<file path="src/rtl/comarray_sweep_reader_if.sv">
// comarray_sweep_reader_if: valid/ready readout stream carrying (code, response) beats
//   out_valid  beat valid (master -> slave)
//   out_ready  sink accepts beat (slave -> master)
//   out_code   code of the current beat
//   out_resp   sampled response for out_code
interface comarray_sweep_reader_if #(
    parameter int WIDTH = 4,
    parameter int NOUT  = 3
);
    logic             out_valid;
    logic             out_ready;
    logic [WIDTH-1:0] out_code;
    logic [NOUT-1:0]  out_resp;
    modport master(output out_valid, out_code, out_resp, input out_ready);
    modport slave(input out_valid, out_code, out_resp, output out_ready);
endinterface

</file>
<file path="src/rtl/comarray_sweep_reader.sv">
// comarray_sweep_reader: sweeps a combinational array through all codes, records its truth table, streams it out
//   clk       rising-edge clock
//   rst_n     synchronous active-low reset
//   start     begin a sweep (honoured only when idle)
//   a_out     code driven to the function array
//   f_in      array response bits
//   busy      sweep or readout in progress
//   done      one-cycle pulse after the last readout beat
//   ones_cnt  per-output count of codes sampled as 1, field i = output i
//   o         readout stream (out_valid/out_ready/out_code/out_resp)
module comarray_sweep_reader #(
    parameter int WIDTH = 4,
    parameter int NOUT  = 3,
    parameter int HOLD  = 4
) (
    input  logic                     clk,
    input  logic                     rst_n,
    input  logic                     start,
    output logic [WIDTH-1:0]         a_out,
    input  logic [NOUT-1:0]          f_in,
    output logic                     busy,
    output logic                     done,
    output logic [NOUT*(WIDTH+1)-1:0] ones_cnt,
    comarray_sweep_reader_if.master  o
);
    localparam int CW = WIDTH + 1;
    localparam int DEPTH = 1 << WIDTH;
    localparam logic [CW-1:0] LAST = CW'(DEPTH - 1);
    localparam logic [7:0] HLAST = 8'(HOLD - 1);
    typedef enum logic [1:0] {IDLE, DRIVE, DUMP, DONE} state_t;
    state_t             state_q, state_d;
    logic [CW-1:0]      code_q, code_d, rd_q, rd_d;
    logic [7:0]         hold_q, hold_d;
    logic [NOUT*CW-1:0] ones_q, ones_d;
    logic [NOUT-1:0]    tbl_q [DEPTH];
    logic [NOUT-1:0]    tbl_d [DEPTH];
    always_comb begin
        state_d = state_q;
        code_d  = code_q;
        hold_d  = hold_q;
        rd_d    = rd_q;
        ones_d  = ones_q;
        tbl_d   = tbl_q;
        case (state_q)
            IDLE: if (start) begin
                state_d = DRIVE;
                code_d  = '0;
                hold_d  = '0;
                ones_d  = '0;
            end
            DRIVE: if (hold_q == HLAST) begin
                // last hold cycle: the array has settled on this code, capture it
                tbl_d[code_q[WIDTH-1:0]] = f_in;
                for (int i = 0; i < NOUT; i++)
                    ones_d[i*CW +: CW] = ones_q[i*CW +: CW] + CW'(f_in[i]);
                if (code_q == LAST) begin
                    state_d = DUMP;
                    rd_d    = '0;
                end else begin
                    code_d = code_q + 1'b1;
                    hold_d = '0;
                end
            end else begin
                hold_d = hold_q + 1'b1;
            end
            DUMP: if (o.out_ready) begin
                if (rd_q == LAST) state_d = DONE;
                else rd_d = rd_q + 1'b1;
            end
            default: state_d = IDLE;
        endcase
    end
    always_ff @(posedge clk) begin
        if (!rst_n) begin
            state_q <= IDLE;
            code_q  <= '0;
            hold_q  <= '0;
            rd_q    <= '0;
            ones_q  <= '0;
        end else begin
            state_q <= state_d;
            code_q  <= code_d;
            hold_q  <= hold_d;
            rd_q    <= rd_d;
            ones_q  <= ones_d;
        end
    end
    // truth table is deliberately not cleared by reset
    always_ff @(posedge clk) tbl_q <= tbl_d;
    assign a_out       = (state_q == IDLE) ? '0 : code_q[WIDTH-1:0];
    assign busy        = (state_q == DRIVE) || (state_q == DUMP);
    assign done        = state_q == DONE;
    assign ones_cnt    = ones_q;
    assign o.out_valid = state_q == DUMP;
    assign o.out_code  = o.out_valid ? rd_q[WIDTH-1:0] : '0;
    assign o.out_resp  = o.out_valid ? tbl_q[rd_q[WIDTH-1:0]] : '0;
endmodule

</file>
<file path="src/flat_wrapper.sv">
// flat-port wrapper written by rule: the top's interface ports become plain ports
module comarray_sweep_reader_flat 
#(
    parameter int WIDTH = 4,
    parameter int NOUT  = 3,
    parameter int HOLD  = 4
)
  (clk, rst_n, start, a_out, f_in, busy, done, ones_cnt, o_out_valid, o_out_code, o_out_resp, o_out_ready);
  comarray_sweep_reader_if #(.WIDTH(WIDTH), .NOUT(NOUT)) o_i ();
  input  logic clk;
  input  logic rst_n;
  input  logic start;
  output logic [WIDTH-1:0] a_out;
  input  logic [NOUT-1:0] f_in;
  output logic busy;
  output logic done;
  output logic [NOUT*(WIDTH+1)-1:0] ones_cnt;
  output wire logic [$bits(o_i.out_valid)-1:0] o_out_valid;
  output wire logic [$bits(o_i.out_code)-1:0] o_out_code;
  output wire logic [$bits(o_i.out_resp)-1:0] o_out_resp;
  input wire logic [$bits(o_i.out_ready)-1:0] o_out_ready;
  assign o_out_valid = o_i.out_valid;
  assign o_out_code = o_i.out_code;
  assign o_out_resp = o_i.out_resp;
  assign o_i.out_ready = o_out_ready;
  comarray_sweep_reader #(.WIDTH(WIDTH), .NOUT(NOUT), .HOLD(HOLD)) u_core (.clk(clk), .rst_n(rst_n), .start(start), .a_out(a_out), .f_in(f_in), .busy(busy), .done(done), .ones_cnt(ones_cnt), .o(o_i));
endmodule
</file>
<file path="config.mk">
export PLATFORM = asap7
export DESIGN_NAME = comarray_sweep_reader_flat
export DESIGN_NICKNAME = d
export VERILOG_FILES = /design/src/rtl/comarray_sweep_reader_if.sv /design/src/rtl/comarray_sweep_reader.sv /design/src/flat_wrapper.sv
export SDC_FILE = /design/constraint.sdc
export NUM_CORES = 1
export LEC_CHECK = 0
export ABC_AREA = 1
export BUFFER_PORTS_ARGS = -buffer_cell BUFx2_ASAP7_75t_R
export CAP_MARGIN = 20
export CORE_MARGIN = 1
export CORE_UTILIZATION = 45
export CORNER = BC
export DETAILED_ROUTE_END_ITERATION = 10
export GPL_TIMING_DRIVEN = 0
export MAX_ROUTING_LAYER = M5
export SETUP_SLACK_MARGIN = 2.0
export SYNTH_ARGS = -nofsm -noshare
export SYNTH_HDL_FRONTEND = slang
export SYNTH_SLANG_ARGS = --single-unit
</file>
<file path="constraint.sdc">
# times in ps, capacitances in fF
create_clock -name clk -period 265 [get_ports clk]
set_input_delay 0 -clock clk [delete_from_list [all_inputs] [get_ports clk]]
set_output_delay 0 -clock clk [all_outputs]
set_load 1 [all_outputs]
</file>
<file path="asap7_excerpts/config.mk">
# Some lines of asap7/config.mk
# The design's config.mk overrides what is set with ?=.
export DONT_USE_CELLS          = *x1p*_ASAP7* *xp*_ASAP7*
export DONT_USE_CELLS          += SDF* ICG*
export PLACE_DENSITY ?= 0.60
export MIN_ROUTING_LAYER       ?= M2
export MIN_CLK_ROUTING_LAYER   ?= M4
export MAX_ROUTING_LAYER       ?= M7
</file>
<file path="asap7_excerpts/tech.lef">
# Some lines of asap7/lef/asap7_tech_1x_201209.lef
LAYER M2
  TYPE ROUTING ;
  DIRECTION HORIZONTAL ;
  WIDTH 0.018 ;
  PITCH 0.045 0.036 ;
END M2
LAYER M3
  TYPE ROUTING ;
  DIRECTION VERTICAL ;
  PITCH 0.036 ;
  WIDTH 0.018 ;
END M3
LAYER M4
  TYPE ROUTING ;
  DIRECTION HORIZONTAL ;
  PITCH 0.048 ;
  WIDTH 0.024 ;
END M4
LAYER M5
  TYPE ROUTING ;
  DIRECTION VERTICAL ;
  PITCH 0.048 ;
  WIDTH 0.024 ;
END M5
LAYER M6
  TYPE ROUTING ;
  DIRECTION HORIZONTAL ;
  PITCH 0.064 ;
  WIDTH 0.032 ;
END M6
LAYER M7
  TYPE ROUTING ;
  DIRECTION VERTICAL ;
  PITCH 0.064 ;
  WIDTH 0.032 ;
  TYPE ROUTING ;
  DIRECTION VERTICAL ;
END M7
# Some lines of asap7/lef/asap7sc7p5t_28_R_1x_220121a.lef
SITE asap7sc7p5t
  CLASS CORE ;
  SIZE 0.054 BY 0.270 ;
END asap7sc7p5t
</file>
<file path="asap7_excerpts/setRC.tcl">
# Some lines of asap7/setRC.tcl
# Resistance in kohm and capacitance in fF, per um of wire. Final timing uses extracted values instead.
set_layer_rc -layer M2 -resistance 4.62311E-02 -capacitance 1.84542E-01
set_layer_rc -layer M3 -resistance 3.63251E-02 -capacitance 1.53955E-01
set_layer_rc -layer M4 -resistance 2.03083E-02 -capacitance 1.89434E-01
set_layer_rc -layer M5 -resistance 1.93005E-02 -capacitance 1.71593E-01
set_layer_rc -layer M6 -resistance 1.18619E-02 -capacitance 1.76146E-01
set_layer_rc -layer M7 -resistance 1.25311E-02 -capacitance 1.47030E-01
set_wire_rc -signal -resistance 3.23151E-02 -capacitance 1.73323E-01
set_wire_rc -clock -resistance 5.13971E-02 -capacitance 1.44549E-01
</file>
<file path="asap7_excerpts/cells.lib">
/* An excerpt, not the whole library; the values are those that the flow read. Cells: for some kinds
   of gate, the type with the most total area after synthesis of run 1. It also covers part of the
   worst setup path after layout of run 1. Delay tables are given for some arcs of that path, cut to
   the rows and columns near its slews and loads. Where several tables fit an arc's edges, the
   slowest sets its delay; tables that set no delay on this path are left out. Further tables are
   examples, with their first few index points only. All files have the units and conditions of the
   first. Everything else is left out. */
/* asap7/lib/NLDM/asap7sc7p5t_AO_RVT_FF_nldm_211120.lib.gz */
library (asap7sc7p5t_AO_RVT_FF_nldm_211120) {
  delay_model : table_lookup;
  capacitive_load_unit (1,ff);
  leakage_power_unit : "1pW";
  time_unit : "1ps";
  voltage_unit : "1V";
  nom_temperature : 0;
  nom_voltage : 0.77;
  operating_conditions (PVT_0P77V_0C) {
    process : 1;
    temperature : 0;
    voltage : 0.77;
  }
  lu_table_template (delay_template_7x7_x1) {
    variable_1 : input_net_transition;
    variable_2 : total_output_net_capacitance;
  }
  cell (AOI21x1_ASAP7_75t_R) {
    area : 0.11664;
    leakage_power () {
      value : 80.7926;
    }
    pin (Y) {
      direction : output;
      function : "(!A1 * !B) + (!A2 * !B)";
      timing () {
        related_pin : "A2";
        timing_sense : negative_unate;
        timing_type : combinational;
        cell_rise (delay_template_7x7_x1) {
          index_1 ("5, 10, 20");
          index_2 ("0.72, 1.44");
          values ( \
            "7.57595, 9.43794", \
            "8.77546, 10.6628", \
            "10.5845, 12.7651" \
          );
        }
      }
    }
    pin (A1) {
      direction : input;
      capacitance : 1.23979;
    }
    pin (A2) {
      direction : input;
      capacitance : 1.08977;
    }
    pin (B) {
      direction : input;
      capacitance : 1.24162;
    }
  }
}
/* asap7/lib/NLDM/asap7sc7p5t_INVBUF_RVT_FF_nldm_220122.lib.gz */
library (asap7sc7p5t_INVBUF_RVT_FF_nldm_211120) {
  lu_table_template (delay_template_7x7_x1) {
    variable_1 : input_net_transition;
    variable_2 : total_output_net_capacitance;
  }
  cell (BUFx2_ASAP7_75t_R) {
    area : 0.0729;
    pin (Y) {
      direction : output;
      function : "A";
      timing () {
        related_pin : "A";
        timing_sense : positive_unate;
        timing_type : combinational;
        cell_fall (delay_template_7x7_x1) {
          index_1 ("5, 10, 20");
          index_2 ("2.88, 5.76, 11.52, 23.04");
          values ( \
            "15.6055, 19.421, 26.363, 39.8217", \
            "17.2451, 21.0313, 27.9712, 41.4448", \
            "20.3794, 24.1683, 31.066, 44.5322" \
          );
        }
      }
    }
    pin (A) {
      direction : input;
      capacitance : 0.577042;
    }
  }
  cell (INVx2_ASAP7_75t_R) {
    area : 0.05832;
    pin (Y) {
      direction : output;
      function : "!A";
      timing () {
        related_pin : "A";
        timing_sense : negative_unate;
        timing_type : combinational;
        cell_rise (delay_template_7x7_x1) {
          index_1 ("20, 40");
          index_2 ("2.88, 5.76, 11.52, 23.04");
          values ( \
            "11.2629, 15.8389, 23.4689, 38.5453", \
            "14.9511, 21.1601, 30.3434, 45.7047" \
          );
        }
      }
    }
    pin (A) {
      direction : input;
      capacitance : 1.32045;
    }
  }
}
/* asap7/lib/NLDM/asap7sc7p5t_OA_RVT_FF_nldm_211120.lib.gz */
library (asap7sc7p5t_OA_RVT_FF_nldm_211120) {
  lu_table_template (delay_template_7x7_x1) {
    variable_1 : input_net_transition;
    variable_2 : total_output_net_capacitance;
  }
  power_lut_template (power_template_7x7_x1) {
    variable_1 : input_transition_time;
    variable_2 : total_output_net_capacitance;
  }
  cell (OA21x2_ASAP7_75t_R) {
    area : 0.10206;
    pin (Y) {
      direction : output;
      function : "(A1 * B) + (A2 * B)";
      timing () {
        related_pin : "A1";
        timing_sense : positive_unate;
        timing_type : combinational;
        cell_rise (delay_template_7x7_x1) {
          index_1 ("20, 40");
          index_2 ("1.44, 2.88");
          values ( \
            "20.0816, 22.6091", \
            "24.225, 26.8158" \
          );
        }
      }
    }
    pin (A1) {
      direction : input;
      capacitance : 0.618357;
    }
    pin (A2) {
      direction : input;
      capacitance : 0.64849;
    }
    pin (B) {
      direction : input;
      capacitance : 0.636321;
    }
  }
  cell (OAI21x1_ASAP7_75t_R) {
    area : 0.11664;
    leakage_power () {
      value : 91.5746;
    }
    pin (Y) {
      direction : output;
      function : "(!A1 * !A2) + (!B)";
      timing () {
        related_pin : "A2";
        timing_sense : negative_unate;
        timing_type : combinational;
        cell_fall (delay_template_7x7_x1) {
          index_1 ("10, 20, 40");
          index_2 ("0.72, 1.44");
          values ( \
            "7.03989, 8.62288", \
            "8.36556, 10.1542", \
            "10.1684, 12.3779" \
          );
        }
      }
      timing () {
        related_pin : "B";
        timing_sense : negative_unate;
        timing_type : combinational;
        when : "(!A1 * A2)";
        cell_fall (delay_template_7x7_x1) {
          index_1 ("5, 10");
          index_2 ("0.72, 1.44, 2.88");
          values ( \
            "6.41503, 7.94793, 10.8912", \
            "7.78411, 9.36725, 12.2977" \
          );
        }
      }
      internal_power () {
        related_pin : "B";
        when : "(!A1 * A2)";
        rise_power (power_template_7x7_x1) {
          index_1 ("5, 10, 20");
          index_2 ("0.72, 1.44, 2.88");
          values ( \
            "0.448331, 0.457, 0.469057", \
            "0.437945, 0.443176, 0.454229", \
            "0.438069, 0.442039, 0.446175" \
          );
        }
      }
    }
    pin (A1) {
      direction : input;
      capacitance : 1.23921;
    }
    pin (A2) {
      direction : input;
      capacitance : 1.07892;
    }
    pin (B) {
      direction : input;
      capacitance : 1.37889;
    }
  }
}
/* asap7/lib/NLDM/asap7sc7p5t_SIMPLE_RVT_FF_nldm_211120.lib.gz */
library (asap7sc7p5t_SIMPLE_RVT_FF_nldm_250407) {
  cell (NAND2x1_ASAP7_75t_R) {
    area : 0.08748;
    cell_leakage_power : 73.0228;
    leakage_power () {
      value : 73.0228;
    }
    pin (Y) {
      direction : output;
      function : "(!A) + (!B)";
    }
    pin (A) {
      direction : input;
      capacitance : 1.07898;
    }
    pin (B) {
      direction : input;
      capacitance : 1.08055;
    }
  }
  cell (NOR2x1_ASAP7_75t_R) {
    area : 0.08748;
    cell_leakage_power : 45.8729;
    leakage_power () {
      value : 45.8729;
    }
    pin (Y) {
      direction : output;
      function : "(!A * !B)";
    }
    pin (A) {
      direction : input;
      capacitance : 1.08944;
    }
    pin (B) {
      direction : input;
      capacitance : 1.10419;
    }
  }
}
/* asap7/lib/NLDM/asap7sc7p5t_SEQ_RVT_FF_nldm_220123.lib */
library (asap7sc7p5t_SEQ_RVT_FF_nldm_220123) {
  lu_table_template (delay_template_7x7) {
    variable_1 : input_net_transition;
    variable_2 : total_output_net_capacitance;
  }
  power_lut_template (passive_power_template_7x1) {
    variable_1 : input_transition_time;
  }
  cell (DFFHQNx1_ASAP7_75t_R) {
    area : 0.2916;
    leakage_power () {
      value : 150.698;
    }
    pin (QN) {
      direction : output;
      function : "IQN";
      timing () {
        related_pin : "CLK";
        timing_sense : non_unate;
        timing_type : rising_edge;
        cell_fall (delay_template_7x7) {
          index_1 ("5, 10, 20, 40");
          index_2 ("0.72, 1.44");
          values ( \
            "32.221, 35.789", \
            "33.746, 37.3171", \
            "36.461, 40.0331", \
            "40.3932, 43.9543" \
          );
        }
      }
    }
    pin (CLK) {
      direction : input;
      capacitance : 0.52201;
      internal_power () {
        when : "(!D * !QN)";
        fall_power (passive_power_template_7x1) {
          index_1 ("5, 10");
          values ( \
            "0.729938, 0.724046" \
          );
        }
      }
    }
    pin (D) {
      direction : input;
      capacitance : 0.62135;
    }
    ff (IQN,IQNN) {
      clocked_on : "CLK";
      next_state : "!D";
    }
  }
}
</file>
# Cells and area after synthesis of run 1, for the excerpt's cell types
# lib_cell n area_um2
set synth_cells_by_type {}
lappend synth_cells_by_type {DFFHQNx1 83 24.203}
lappend synth_cells_by_type {OAI21x1 95 11.081}
lappend synth_cells_by_type {NAND2x1 115 10.060}
lappend synth_cells_by_type {AOI21x1 53 6.182}
lappend synth_cells_by_type {NOR2x1 54 4.724}
lappend synth_cells_by_type {OA21x2 22 2.245}
lappend synth_cells_by_type {BUFx2 19 1.385}
lappend synth_cells_by_type {{types not in the excerpt (20)} 185 14.974}
lappend synth_cells_by_type {{all cells} 626 74.854}

# Worst setup path after layout of run 1, arc by arc
# Extracted parasitics: loads include the wires, and delays are computed at the effective capacitance, not at the whole load.
dict set report layout_launch {
  path_kind {reg2out}
  launch_clock_arrival_ps 48.4
}
# lib_cell pins edges input_wire_delay_ps input_slew_ps output_load_fF arc_delay_ps out_arrival_ps
set layout_arcs {}
lappend layout_arcs {DFFHQNx1 {CLK -> QN} {rise -> fall} 0.0 19.6 0.59 35.7 84.1}
lappend layout_arcs {BUFx2 {A -> Y} {fall -> fall} 0.0 11.8 10.82 26.7 110.8}
lappend layout_arcs {INVx2 {A -> Y} {fall -> rise} 1.0 32.2 8.24 21.9 133.7}
lappend layout_arcs {BUFx2 {A -> Y} {rise -> rise} 2.5 33.5 10.21 31.6 167.7}
lappend layout_arcs {OA21x2 {A1 -> Y} {rise -> rise} 1.5 35.4 1.44 23.2 192.4}
lappend layout_arcs {OAI21x1 {B -> Y} {rise -> fall} 0.1 9.2 1.22 8.6 201.2}
lappend layout_arcs {AOI21x1 {A2 -> Y} {fall -> rise} 0.1 14.0 1.38 11.3 212.5}
lappend layout_arcs {OAI21x1 {A2 -> Y} {rise -> fall} 0.2 26.3 1.19 10.2 222.9}
lappend layout_arcs {AOI21x1 {A2 -> Y} {fall -> rise} 0.1 20.0 1.12 11.8 234.8}
lappend layout_arcs {BUFx2 {A -> Y} {rise -> rise} 0.2 20.9 1.20 16.9 251.8}
dict set report layout_capture {
  arrival_time_ps 251.9
  t_required_ps 265.0
  setup_slack_ps 13.1
}

==> impl_results.md, run 1 <==
- Status: completed
- Max H-tree Level: 3
- Top-area cell type share of the netlist area: 0.323
- Root Buffer: BUFx4
- Leading area contributor after synthesis: DFFHQNx1
- CP max stage cell: DFFHQNx1
- Area Overhead vs Synth: 11.4%
- FF-to-FF path depth: 10
- Maximum VDD drop: 5.25 mV
- DR pass1 iterations: 3
- Core ar.: approximately 160 um^2
- Final worst-path cycle share: 0.951
- HPWL Detailed: 1120 um
- Synth Cell Area: 74.9 um^2
- Initial DRC Count: 80
- Via Count: around 5.1k
- Main area contributors after synthesis: DFFHQNx1 (32%), OAI21x1 (15%), NAND2x1 (13%)
- Synth Register Bits: slightly above 80
- Post-Route WL: ~1500 um
- Power per Cell Area: roughly 17000 mW/mm^2
- Setup violations, final: 0
- Largest net degree at the start of global routing: 14
- Required @ worst endpoint: 265 ps
- Initial core utilization: 0.459
- Total gr overflow: 0
- Max incr delay on CP: 36 ps
- Worst path depth: 9
- Top cell family by delay on the critical path: buffers and inverters
- Placed Area: 80.1 um^2
- RSZ-0062 raised after global routing: no
- # DRC: 0
- Clk pin slew, worst setup/hold paths: 21 ps
- # rows: between 40 and 50
- Final Instance Area: 83.4 um^2
- WL per Instance: 1.87 um
- Worst Hold Depth: 4
- YS warnings: 1
- Clock latency on the worst-skew pair: 48 ps
- MaxCap Viol Count: 0
- Gr usage total: 0.109
- Avg Cell Area, Syn: 0.120 um^2
- Seq/Total Area, Yosys: 0.323
- CTS Buf Count: 9
- RD Place Congestion: 0.580
- First-pass GRT wire length: 2390 um
- Critical path buffers and inverters: 4
- Setup Fix Bufs, Post-CTS: 0
- CP cell instances: BUFx2 > INVx2 > BUFx2 > OA21x2 > OAI21x1 > AOI21x1 > OAI21x1 > AOI21x1 > BUFx2
- Final Non-Filler Cells: 786
- Bufs on Longest Clock Path: 2
- Hold crit path type: input pin to flop
- Placed insts: around 760
- Peak fanout along the critical path: 10
- WP data arrival: ~250 ps
- Antenna cell count: 0
- Slew margin rel.: 0.723
- Die Span Y: 14.9 um
- Post-Synthesis Net Count: between 600 and 700
- Slew Limit Fails: 0
- CTS Sinks: 83
- Final min period: 252 ps
- Synth cell types: 27
- Port buffer count: 35
- Pleak: between 50 and 60 nW
- Crit start category: flop
- Final nets: about 690
- Final Hold Fails: 0
- Die Wd: 14.9 um
- CTS tree: built
- Setup TNS Final: 0 ps
- Cell count after synthesis: 626
- Vias in the first global route: approximately 5k
- Fmax: approximately 4 GHz
- Endpoint class of the critical path: output port
- Kind of critical path: flop to output port
- Most common cell after layout, fill and taps aside: NAND2x1
- Share of layout cells above drive strength 1: 0.204
- Vias per inst: between 6 and 7
- # IOs: 36
- Commonest cells after routing, fill and taps aside: NAND2x1 (115), INVx1 (99), OAI21x1 (95)
- Critical Path Most Common Cell: BUFx2
- Routed Antenna Nets: 0
- Die ar.: 222 um^2
- Slew @ Worst Pin: between 80 and 90 ps
- Clock skew: 2.74 ps
cell type report:
| type | instances | area, um^2 |
|---|---|---|
| Clock inverter | 2 | 0.146 |
| Multi-Input combinational cell | 417 | 43.9 |
| Sequential cell | 83 | 24.2 |
| Tap cell | 94 | 2.74 |
| Inverter | 103 | 4.71 |
| Timing Repair Buffer | 50 | 3.65 |
| Clock buffer | 14 | 1.97 |
| Fill cell | 916 | 79.7 |
| Buffer | 23 | 2.03 |
worst register-to-register path: stages (launching register included):
cell,delay [ps]
DFFHQNx1,40
BUFx6f,17
INVx6,9
NOR2x2,25
INVx6,18
AOI21x1,38
NOR2x2,35
INVx4,16
BUFx12f,18
NOR2x2,10
NOR3x2,10
kinds of logic after synthesis:
| family | Yosys count | share of synthesized area |
|---|---|---|
| compound gates | 192 | 0.290 |
| simple gates | 217 | 0.280 |
| buf+inv | 126 | 0.0898 |
| flops | 83 | 0.323 |
| xor+xnor | 8 | 0.0171 |
cell usage after synthesis (all sizes together):
cell / number
NAND2: 115
INV: 103
OAI21: 95
DFFHQN: 83
NOR2: 58
AOI21: 53
BUF: 23
OA21: 22
AO21: 18
NAND3: 15
AND2: 11
AND3: 9
XOR2: 8
NOR3: 4
AOI211: 3
OR4: 3
AND4: 1
OA211: 1
OR3: 1
flip-flops by register name, summed over array words and instances (netlist names):
register         cells
u_core.code_q        5
u_core.tbl_q        48
u_core.rd_q          5
u_core.ones_cnt     15
u_core.state_q       2
u_core.hold_q        8
through the flow:
stage | utilization | hold slack [ps] | worst slack, ps | power (mW)
3_3_place_gp | 0.491 | 18.6 | 22.3 | 1.09
6_report | 0.511 | 2.12 | 13.1 | 1.44
3_5_place_dp | 0.491 | 18.8 | 22.0 | 1.09
5_1_grt | 0.511 | 1.64 | 2.11 | 1.48
4_1_cts | 0.511 | 0.291 | 10.4 | 1.45
2_1_floorplan | - | -1.25 | 46.8 | 1.01
final timing paths:
check | endpoint | from | slack [ps]
setup / recovery | o_out_resp[0] | u_core.rd_q[0] | 13
hold / removal | u_core.tbl_q[31] | f_in[1] | 2
setup reg to reg | u_core.ones_cnt[12] | u_core.state_q[1] | 20
hold reg to reg | u_core.tbl_q[22] | u_core.tbl_q[22] | 42
metal layers:
metal / vias to the layer above / share of wire / routed length, um / global-route usage
M2: 2819 / 0.42 / 622 / 0.190
M7: - / 0 / 0 / -
M6: 0 / 0 / 0 / -
M4: 31 / 0.045 / 66 / 0.0157
M1: 2108 / - / - / -
M5: 0 / 0.024 / 35 / 0.0253
M3: 147 / 0.51 / 746 / 0.172
where the power goes:
| group | switching, mW | internal [mW] |
|---|---|---|
| logic | 0.378 | 0.167 |
| clock network | 0.173 | 0.195 |
| registers | 0.0197 | 0.507 |
what timing repair did:
item | in CTS | in global routing
endpoints found under the setup margin | 3 | 0
hold endpoints to repair | 36 | 0
hold buffers | 15 | 0
gates resized for setup | 1 | 0
(Power assumes the default switching activity.)
==> run 2: changes to the inputs <==
PLACE_DENSITY_LB_ADDON = 0.15   (was not set)
==> run 2 against run 1 <==
Against the previous run: register-to-register slack improved by 3 ps; die area stayed put; count of clock-buffer cells in the layout shrank 1; non-clock buffer count is 1 higher; combinational power about the same; utilization is 0.23 points higher; sequential power is essentially flat; worst setup slack improved by 4.1 ps; total power increased by 0.77%; wire length down 1.4%; via count shrank 0.49%; largest cell class unchanged; highest routed layer unchanged; largest power group unchanged; sequential share of layout area is 0.13 points lower.
==> impl_results.md, run 2 (synthesis results as in run 1) <==
- Gr usage total: 0.108
- Final core utilization: 0.513
- Share of layout cells above drive strength 1: 0.205
- DR pass1 iterations: 4
- Final nets: 695
- Top cell family by delay on the critical path: buffers and inverters
- Fill count: 869
- Worst Hold Depth: 4
- Bufs on Longest Clock Path: 2
- Critical path buffers and inverters: 4
- # DRC: 0
- # IOs: 36
- HPWL Detailed: 1110 um
- Crit start category: flop
- Initial core utilization: 0.459
- R2R setup slack: around 22 ps
- Slew Limit Fails: 0
- Setup TNS Final: 0 ps
- Clock skew: roughly 3 ps
- Peak fanout along the critical path: 10
- Routed Antenna Nets: 0
- Total gr overflow: 0
- Post-Route WL: 1450 um
- CTS Sinks: a little over 80
- First-pass GRT wire length: 2370 um
- Die Span Y: 14.9 um
- Clock latency on the worst-skew pair: approximately 49 ps
- Max H-tree Level: 3
- WL per Instance: 1.84 um
- Reg2reg end: u_core.ones_cnt[13]
- Top reg by flops: u_core.tbl_q
- Clk pin slew, worst setup/hold paths: 20 ps
- FF-to-FF Start: u_core.state_q[1]
- Core ar.: 163 um^2
- Maximum VDD drop: 5.68 mV
- Antenna cell count: 0
- Hold Path Sink: u_core.ones_cnt[6]
- Root Buffer: BUFx4
- M3 Use GR: 0.174
- Power per Cell Area: 17300 mW/mm^2
- Critical Path Most Common Cell: BUFx2
- Final min period: 248 ps
- Port buffer count: 35
- Fmax: 4.03 GHz
- CP max stage cell: BUFx2
- # rows: 47
- CP cell instances: BUFx2 > INVx2 > BUFx2 > NOR2x1 > OAI21x1 > AOI21x1 > OAI21x1 > AOI21x1 > BUFx2
- Worst path depth: 9
- Endpoint class of the critical path: output port
- Slew @ Worst Pin: 83.9 ps
- Global routing usage on M4: 0.0234
- Pleak: around 52 nW
- Worst setup margin: 17.1 ps
- Final worst-path cycle share: 0.935
- CTS tree: built
- Pre-CTS setup slack: 21.8 ps
- Final Hold Fails: 0
- Status: completed
- Die Wd: 14.9 um
- RSZ-0062 raised after global routing: no
- Worst hold start: rst_n
- Commonest cells after routing, fill and taps aside: NAND2x1 (115), INVx1 (99), OAI21x1 (95)
- FF-to-FF path depth: 10
- CTS Buf Count: 9
- Initial DRC Count: 82
- Required @ worst endpoint: around 270 ps
- Max incr delay on CP: 37 ps
- Die ar.: 222 um^2
- GR Util M2: 0.188
- Kind of critical path: flop to output port
- Via Count: 5080
- Area Overhead vs Synth: 11.9%
- Most Used Layer, Global Route: M2
- WP data arrival: 248 ps
- Most common cell after layout, fill and taps aside: NAND2x1
- RD Place Congestion: 0.608
- Slew margin rel.: 0.738
- Vias in the first global route: a little under 5k
- Max reg flops: 48
- Setup violations, final: 0
- Hold crit path type: input pin to flop
- MaxCap Viol Count: 0
- Largest net degree at the start of global routing: 15
- Vias per inst: about 6.5
[run 2: changes by cell type in the layout (fill, tap and decap cells not counted)]
cell and delta:
BUFx2 -2, CKINVDCx5p33 +1, BUFx4f +1, BUFx3 +1
[run 2: stage by stage]
stage	total power [mW]	cells	hold slack, ps	area [um^2]
after detailed placement	1.09	755	17.5	80.1
after global routing	1.49	787	1.77	83.7
after global placement	1.09	755	17.4	80.1
final	1.45	787	2.03	83.7
after floorplan	1.01	626	-1.25	74.9
after CTS	1.46	787	0.155	83.7
[run 2: what timing repair did]
item                                   CTS  global route
setup endpoints to repair                3             3
endpoints found under the hold margin   36             0
resized for setup                        1             1
setup buffers                            0             0
hold buffers                            16             0
[run 2: worst register-to-register path: cells and delay by family, from the launching register on]
kind / cells / stage delay (ps)
buffers and inverters: 5 / 74
AND/OR/NAND/NOR: 3 / 69
AO/OA/AOI/OAI: 2 / 47
flip-flops: 1 / 41
[run 2: worst max-delay path by stage]
stage	from	end	slack (ps)
2_1_floorplan	u_core.state_q[1]	u_core.code_q[4]	47
3_3_place_gp	u_core.state_q[1]	u_core.code_q[4]	22
3_5_place_dp	u_core.state_q[1]	u_core.code_q[4]	22
4_1_cts	u_core.rd_q[0]	o_out_resp[1]	11
5_1_grt	u_core.rd_q[0]	o_out_resp[2]	3
6_report	u_core.rd_q[0]	o_out_resp[1]	17
[run 2: final cells by class]
type                            instances  area (um^2)  area share
Multi-Input combinational cell        417         43.9       0.525
Inverter                              103         4.71      0.0562
Timing Repair Buffer                   51         3.72      0.0444
Buffer                                 23         2.04      0.0244
Clock inverter                          3        0.467     0.00557
Sequential cell                        83         24.2       0.289
Tap cell                               94         2.74      0.0327
Clock buffer                           13         1.94      0.0232
[run 2: power breakdown]
| part | total (mW) | switching (mW) | internal [mW] |
|---|---|---|---|
| Combinational | 0.546 | 0.378 | 0.169 |
| Clock | 0.378 | 0.179 | 0.198 |
| Sequential | 0.527 | 0.0197 | 0.507 |
| Total | 1.45 | 0.577 | 0.874 |
[run 2: metal layers]
layer,wire [um],share of wire,up-vias
M1,-,-,2110
M2,608,0.42,2753
M3,738,0.51,189
M4,78,0.054,28
M5,23,0.016,0
M6,0,0,0
M7,0,0,-
